$ cat config.mk
export PLATFORM = asap7
export DESIGN_NAME = keypad_scanner
export DESIGN_NICKNAME = d
export VERILOG_FILES = /design/src/rtl/keypad_pkg.sv /design/src/rtl/scan_tick_sync.sv /design/src/rtl/keypad_scanner.sv
export SDC_FILE = /design/constraint.sdc
export NUM_CORES = 1
export LEC_CHECK = 0
export BUFFER_PORTS_ARGS = -buffer_cell BUFx3_ASAP7_75t_R
export CAP_MARGIN = 10
export CORE_MARGIN = 0.5
export CORE_UTILIZATION = 45
export CORNER = TC
export CTS_BUF_LIST = BUFx8_ASAP7_75t_R
export CTS_CLUSTER_DIAMETER = 10
export DETAILED_ROUTE_END_ITERATION = 16
export MAX_ROUTING_LAYER = M5
export PLACE_DENSITY = 0.76
export SLEW_MARGIN = 10
export SYNTH_ARGS = -nofsm -noshare
export SYNTH_HDL_FRONTEND = slang
export SYNTH_HIERARCHICAL = 1
export SYNTH_MINIMUM_KEEP_SIZE = 0
export SYNTH_SLANG_ARGS = --single-unit
export TNS_END_PERCENT = 50
$ cat constraint.sdc
# times in ps, capacitances in fF
create_clock -name clock -period 402 [get_ports clock]
set_input_delay 60.3 -clock clock [delete_from_list [all_inputs] [get_ports clock]]
set_output_delay 60.3 -clock clock [all_outputs]
set_load 10 [all_outputs]
$ cat src/rtl/keypad_pkg.sv
// Shared types and helpers for the 4x4 keypad scanner.
package keypad_pkg;
  localparam int COLS  = 4;
  localparam int ROWS  = 4;
  localparam int KEY_W = 4;

  typedef enum logic [1:0] {SCAN, DEBOUNCE, HOLD} state_t;

  // Index of the set bit in a one-hot row vector; zero when none is set.
  function automatic logic [1:0] onehot_idx(input logic [ROWS-1:0] v);
    onehot_idx = 2'd0;
    for (int i = 0; i < ROWS; i++)
      if (v[i]) onehot_idx = 2'(i);
  endfunction
endpackage

$ cat src/rtl/scan_tick_sync.sv
// Synchronises the divided scan clock and emits a one-cycle tick on each rising edge.
module scan_tick_sync #(
  parameter int SYNC_STAGES = 2
) (
  input  logic clock,
  input  logic reset,
  input  logic scan_clock,
  output logic tick
);
  logic [SYNC_STAGES-1:0] sync;
  logic                   prev;

  always_ff @(posedge clock) begin
    if (!reset) begin
      sync <= '0;
      prev <= 1'b0;
      tick <= 1'b0;
    end else begin
      sync <= {sync[SYNC_STAGES-2:0], scan_clock};
      prev <= sync[SYNC_STAGES-1];
      tick <= sync[SYNC_STAGES-1] & ~prev;
    end
  end
endmodule

$ cat src/rtl/keypad_scanner.sv
// 4x4 keypad scanner with debounce and valid/ready key output.
// Optional auto-repeat while a key is held: define KEYPAD_REPEAT_EN.
module keypad_scanner
  import keypad_pkg::*;
#(
  parameter int DEBOUNCE_TICKS = 200,
  parameter int REPEAT_TICKS   = 5000,
  parameter int SYNC_STAGES    = 2
) (
  input  logic             clock,
  input  logic             reset,
  input  logic             scan_clock,
  input  logic [ROWS-1:0]  row_in,
  output logic [COLS-1:0]  col_out,
  output logic [KEY_W-1:0] key_code,
  output logic             key_valid,
  input  logic             key_ready,
  output logic             overrun
);
  localparam int DB_W = $clog2(DEBOUNCE_TICKS + 1);
  localparam logic [DB_W-1:0] DB_LAST = DB_W'(DEBOUNCE_TICKS - 1);

  if (SYNC_STAGES < 2 || DEBOUNCE_TICKS < 2 || REPEAT_TICKS < 1) begin : g_bad_param
    $error("keypad_scanner: invalid parameter");
  end

  logic tick;
  scan_tick_sync #(.SYNC_STAGES(SYNC_STAGES)) u_tick (
    .clock(clock), .reset(reset), .scan_clock(scan_clock), .tick(tick)
  );

  logic [SYNC_STAGES-1:0][ROWS-1:0] row_sync;
  always_ff @(posedge clock) begin
    if (!reset) row_sync <= '1;
    else        row_sync <= {row_sync[SYNC_STAGES-2:0], row_in};
  end

  state_t           state, state_n;
  logic [1:0]       col, col_n;
  logic [KEY_W-1:0] cand, cand_n, key_code_n;
  logic [DB_W-1:0]  cnt, cnt_n, cnt_inc;
  logic             key_valid_n, overrun_n, emit;
  logic [ROWS-1:0]  low;
  logic             single;

  assign low     = ~row_sync[SYNC_STAGES-1];
  // Ghost patterns (several rows low) are never treated as a key.
  assign single  = (low != '0) && ((low & (low - 4'd1)) == '0);
  assign cnt_inc = (cnt == '1) ? cnt : cnt + 1'b1;
  assign col_out = ~(4'(1) << col);

`ifdef KEYPAD_REPEAT_EN
  localparam int RP_W = $clog2(REPEAT_TICKS + 1);
  logic [RP_W-1:0] rep, rep_n, rep_inc;
  assign rep_inc = (rep == '1) ? rep : rep + 1'b1;
  always_ff @(posedge clock) begin
    if (!reset) rep <= '0;
    else        rep <= rep_n;
  end
`endif

  always_ff @(posedge clock) begin
    if (!reset) begin
      state     <= SCAN;
      col       <= 2'd0;
      cand      <= '0;
      cnt       <= '0;
      key_code  <= '0;
      key_valid <= 1'b0;
      overrun   <= 1'b0;
    end else begin
      state     <= state_n;
      col       <= col_n;
      cand      <= cand_n;
      cnt       <= cnt_n;
      key_code  <= key_code_n;
      key_valid <= key_valid_n;
      overrun   <= overrun_n;
    end
  end

  always_comb begin
    state_n = state;
    col_n   = col;
    cand_n  = cand;
    cnt_n   = cnt;
    emit    = 1'b0;
`ifdef KEYPAD_REPEAT_EN
    rep_n   = rep;
`endif
    if (tick) begin
      case (state)
        SCAN: begin
          if (single) begin
            cand_n  = {onehot_idx(low), col};
            cnt_n   = '0;
            state_n = DEBOUNCE;
          end else begin
            col_n = col + 2'd1;
          end
        end
        DEBOUNCE: begin
          if (low == (4'(1) << cand[3:2])) begin
            cnt_n = cnt_inc;
            if (cnt_inc >= DB_LAST) begin
              emit    = 1'b1;
              cnt_n   = '0;
              state_n = HOLD;
`ifdef KEYPAD_REPEAT_EN
              rep_n   = '0;
`endif
            end
          end else begin
            state_n = SCAN;
            col_n   = col + 2'd1;
          end
        end
        HOLD: begin
          if (low == '0) begin
            cnt_n = cnt_inc;
            if (cnt_inc >= DB_LAST) begin
              cnt_n   = '0;
              state_n = SCAN;
              col_n   = col + 2'd1;
            end
          end else begin
            cnt_n = '0;
          end
`ifdef KEYPAD_REPEAT_EN
          if (low == '0) begin
            rep_n = '0;
          end else if (rep_inc >= RP_W'(REPEAT_TICKS)) begin
            emit  = 1'b1;
            rep_n = '0;
          end else begin
            rep_n = rep_inc;
          end
`endif
        end
        default: state_n = SCAN;
      endcase
    end
  end

  // A code is taken if the slot is free or is being consumed on this very edge.
  always_comb begin
    key_valid_n = key_valid;
    key_code_n  = key_code;
    overrun_n   = overrun;
    if (key_valid && key_ready) begin
      key_valid_n = 1'b0;
      overrun_n   = 1'b0;
    end
    if (emit) begin
      if (!key_valid || key_ready) begin
        key_code_n  = cand;
        key_valid_n = 1'b1;
      end else begin
        overrun_n = 1'b1;
      end
    end
  end
endmodule
# == Yosys cells after proc, flatten, opt, wreduce, memory -nomap -nowiden ==
# Index checks and enable logic that the tools add are counted.
# totals
ff_bits,34
# classes
eq_ne,11
reduce_logical,14
n_lt_le_gt_ge,1
addsub,3
bitwise,5
n_shift,2
n_mux,30
# ops
cell,count
2-to-1 mux 8 bit,5
case mux 8 bit (3 select lines),1
2-to-1 mux 2 bit,11
"!= test 2 bit, second input constant",6
case mux 2 bit (3 select lines),2
2-to-1 mux 1 bit,11
"adder 8 x 1 -> 8 bit, second input constant",1
"== test 8 bit, second input constant",1
">= comparator 8 bit, second input constant",1
zero test 4 bit,2
NOT 4 bit,2
"left shift 1 x 2 -> 4 bit, first input constant",2
AND reduction 6 bit,1
AND reduction 5 bit,1
bitwise AND 4 bit,1
== test 4 bit,1
AND reduction 4 bit,1
nonzero test 4 bit,1
"subtractor 4 x 1 -> 4 bit, second input constant",1
"!= test 3 bit, second input constant",1
AND reduction 3 bit,1
nonzero test 3 bit,1
"adder 2 x 1 -> 2 bit, second input constant",1
"== test 2 x 1 -> 1 bit, second input constant",1
8 further kinds,9

# == Logic depth before layout (Yosys ltp) ==
# depth
depth_word,8
ltp_mapped,9

# == Modules after synthesis ==
# Netlist, hierarchy kept.
# by_module_without_submodules
module,cells_each,instances,area_each_um2,seq_area_each_um2
keypad_scanner,179,1,22.526,8.748
scan_tick_sync,11,1,1.677,1.166

# == Least setup slack after synthesis ==
# No wires, ideal clock.
# synth_timing
path_kind,register -> register
from,register cnt[0]
to,register col[1]
path_slack_ps,89.1
required_ps,381.8
stages_incl_launch_ff,9
setup_ps,20.2
t_arrival_ps,292.7
path_buffers,1
cell_sequence,DFFHQNx1 -> BUFx6f -> OR5x1 -> NOR2x1 -> AO21x2 -> AOI221x1 -> OA211x2 -> NAND3x1 -> AND3x2
# synth_between
elab_chain_len,5
elab_cells_between_ends,6
# synth_rtl
element,line_no,source
from (decl),keypad_scanner.sv:41,"logic [DB_W-1:0] cnt, cnt_n, cnt_inc;"
from (signal assigned),keypad_scanner.sv:75,cnt <= cnt_n;
adder 8 x 1 -> 8 bit / == test 8 bit (equally long branches),keypad_scanner.sv:49,assign cnt_inc = (cnt == '1) ? cnt : cnt + 1'b1;
2-to-1 mux 8 bit *,keypad_scanner.sv:49,
>= comparator 8 bit *,keypad_scanner.sv:121,if (cnt_inc >= DB_LAST) begin
!= test 2 bit (no line) *,--,
AND reduction 6 bit (no line) *,--,
to (signal assigned),keypad_scanner.sv:73,col <= col_n;
to (decl),keypad_scanner.sv:39,"logic [1:0] col, col_n;"
# Mark *: on every way between the ends. The rest lies on a longest branch, timed or not.
# A chain may end at the register's enable or synchronous reset.

# == Final worst setup path ==
# layout_timing
from,register row_sync[7] (netlist name)
to,register cnt[1]
# layout_between
elab_chain_len,7
elab_cells_between_ends,13
# layout_rtl
element,line_no,source
from (decl),keypad_scanner.sv:32,logic [SYNC_STAGES-1:0][ROWS-1:0] row_sync;
from (signal assigned),keypad_scanner.sv:35,"else row_sync <= {row_sync[SYNC_STAGES-2:0], row_in};"
NOT 4 bit *,keypad_scanner.sv:46,assign low = ~row_sync[SYNC_STAGES-1];
subtractor 4 x 1 -> 4 bit,keypad_scanner.sv:48,assign single = (low != '0) && ((low & (low - 4'd1)) == '0);
bitwise AND 4 bit,keypad_scanner.sv:48,
zero test 4 bit,keypad_scanner.sv:48,
logical AND 1 bit,keypad_scanner.sv:48,
!= test 2 bit (no line),--,
AND reduction 4 bit (no line),--,
# Marked as above.

==> metrics.md <==
| Metric | Value |
|---|---|
| Outcome | complete, no violations |
| Final GP Congestion | 0.557 |
| Cell Pwr Density | 7360 nW/um^2 |
| Die ar. | 69.4 um^2 |
| Grt M4 use | 2.49% |
| Maximum VDD drop | 2160 uV |
| Pin count of the biggest net entering global routing | 23 |
| First-pass GRT wire length | 581 um |
| Clock sinks | 34 |
| Via/cell ratio | 6.06 |
| Die H | 8.33 um |
| Gr usage total | 8.51% |
| R2R Path End | cnt[1]$_SDFFE_PN0P_ |
| FF-to-FF Start | row_sync[7]$_SDFF_PN1_ |
| CTS clock-pin slew for the worst setup and hold paths | 15 ps |
| Vias | 1575 |
| Root Buffer | BUFx8 |
| Hold path startpoint | scan_clock |
| Final worst clock skew | 2.51 ps |
| Final Util | 51.8% |
| Number of diodes | 0 |
| Syn Area/Cell | 0.127 um^2 |
| Crit path max fanout | 15 |
| Worst-margin pin slew | 84.4 ps |
| R2R setup slack | 58 ps |
| Most area-consuming cells after synthesis | DFFHQNx1, NAND2x1, OA211x2 |
| Max cap viols | 0 |
| Final WL | 324 um |
| Die span in x | 8.33 um |
| Critical path class | reg2reg |
| Final layout net count | 213 |
| GRT overflow | 0 |
| Setup TNS | 0 ps |
| I/O Pins | 18 |
| RSZ-0062 raised after global routing | false |
| Final ANT Viol Nets | 0 |
| Area share of the largest cell type after synthesis | 41.0% |
| Synth Cell Area | 24.2 um^2 |
| Drt initial violations | 50 |
| Slew headroom | 73.6% |
| Launching element type of the critical path | register |
| WP data required | 444 ps |
| Cts bufs inserted | 5 |
| GR peak layer | M2 |
| Max stage delay on crit path | 80 ps |
| IO Port Bufs | 17 |
| Number of global-route vias before repair | 1484 |
| Hold Path Class | in2reg |
| Cells on worst reg2reg path | 7 |
| Starting density of the core | 45.5% |
| Min Tclk post-route | 344 ps |
| Rows | 27 |
| Yosys warnings | 33 |
| Clk buf depth | 2 |
| M3 usage | 12.5% |
| Core ar. | 53.1 um^2 |
| FFs w/ async S/R, synth | 0% |
| CP endpoint kind | register |
| Hold_buf cts | 0 |
| Hold EP | u_tick/sync[0]$_SDFF_PN0_ |
| Share of layout cells above drive strength 1 | 33.0% |
| CTS tree | built |
| CP max stage cell | DFFHQNx1 |
| Final setup vio count | 0 |
| CTS resizes | 0 |
| Wire per inst | 1.25 um |
| Fin. max-slew vios | 0 |
| Yosys cell types | 32 |
| CP top delay family | compound AO/OA/AOI/OAI gates |
| CP Cell Sequence | NOR2x1 > AND4x1 > NOR2x1 > AO21x1 > AO21x2 > OA21x2 > OA211x2 |
| Pre-antenna DRT Iters | 4 |
| Buffers & Inverters on Critical Path | 0 |
| Post-synth top flop | DFFHQNx1 |
| Syn Inst Count | 190 |
| #FFs+latches synth | 34 |
| Setup bufs post-CTS | 0 |
| LEAKAGE | 25.7 nW |
| Cell mode on critical path | NOR2x1 |
| Later-pin clock latency in the skew report | 48 ps |
| DPL Wire Length | 233 um |
| Period utilization | 85.6% |
| Arr. time, crit path | 386 ps |
| H-tree Lvls | 2 |
| Yosys top cell by area | DFFHQNx1 |
| Synthesized Nets | 198 |
| Final hold vios | 0 |
| Seq/Total Area, Yosys | 41.0% |
| M2 usage | 15.0% |
| Worst hold path depth | 2 |
| Fmax | 2910 MHz |
| Drt drc | 0 |
| P&R area growth vs syn | 13.7% |
[flip-flops by register name, indices dropped and copies added, names as in the netlist, 2 cells and up]
register and flops:
cand 4, cnt 8, col 2, key_code 4, row_sync 8, state 2
u_tick/sync 2
[where the power goes]
part / total (mW) / switching [mW] / internal, mW
logic: 0.0139 / 0.00680 / 0.00705
clock network: 0.0841 / 0.0384 / 0.0457
registers: 0.105 / 0.00227 / 0.102
[worst max-delay path by stage]
| stage | endpoint | startpoint | cells past startpoint |
|---|---|---|---|
| 2_1_floorplan | col[1]$_SDFFE_PN0P_ | cnt[0]$_SDFFE_PN0P_ | 8 |
| 3_3_place_gp | cnt[4]$_SDFFE_PN0P_ | row_sync[7]$_SDFF_PN1_ | 7 |
| 3_5_place_dp | cnt[4]$_SDFFE_PN0P_ | row_sync[7]$_SDFF_PN1_ | 7 |
| 4_1_cts | cnt[1]$_SDFFE_PN0P_ | row_sync[5]$_SDFF_PN1_ | 7 |
| 5_1_grt | cnt[1]$_SDFFE_PN0P_ | row_sync[5]$_SDFF_PN1_ | 7 |
| 6_report | cnt[1]$_SDFFE_PN0P_ | row_sync[7]$_SDFF_PN1_ | 7 |
[synth_stat cells (6+ instances only)]
library cell / number
OA211x2: 13
AO21x1: 8
OR3x1: 14
DFFHQNx1: 34
NOR2x1: 8
INVx1: 24
NAND2x1: 19
AND2x2: 6
OR2x2: 9
OAI21x1: 9
OA21x2: 7
AND3x1: 7
[logic make-up after synthesis]
logic type	count (synthesis)	share of synthesized area [%]
compound gates	47	22.1
flops	34	41.0
fa+ha+maj	1	0.542
xor+xnor	1	0.663
buf+inv	34	8.13
simple gates	73	27.6
[per-stage QoR]
stage	instance area, um^2	power (mW)	worst slack (ps)	cells	hold WS (ps)
after global routing	27.5	0.207	48.1	260	28.3
after CTS	27.5	0.203	58.5	260	29.4
after floorplan	24.2	0.119	89.1	190	45.7
final	27.5	0.203	57.8	260	29.7
after global placement	26.4	0.122	61.8	252	45.8
after detailed placement	26.4	0.122	57.9	252	46.0
[layout make-up]
type | instances | area (um^2)
clock buffer | 5 | 0.875
clock inverter | 3 | 0.248
fill | 296 | 25.6
inverter | 25 | 1.11
multi-input combinational | 122 | 12.3
sequential | 34 | 9.91
tap | 54 | 1.57
timing repair buffer | 17 | 1.49
[routing by layer]
layer  routed length, um  vias to the layer above
M1                     -                      675
M2                   141                      825
M3                   153                       62
M4                    22                       13
M5                     7                        0
M6                     0                        0
M7                     0                        -
[cells in the final DEF (no fill, tap or decap)]
cell type	instances
NAND2x1	19
AND4x1	3
OA31x2	1
AO21x1	8
OAI21x1	9
INVx2	1
INVx1	24
XOR2x2	1
AND5x1	1
AO21x2	2
NOR2x1	8
MAJx2	1
OR5x1	1
OA21x2	7
AOI21x1	2
AND3x2	2
INVx4	2
AO22x1	1
INVx3	1
AND2x2	6
OR4x1	1
AO32x1	2
NAND3x1	2
DFFHQNx1	34
OR2x2	9
BUFx8	5
AND3x1	7
OR3x1	14
OA211x2	13
AO221x1	1
AOI221x1	1
BUFx3	17
Power figures use the tool's default switching activity.
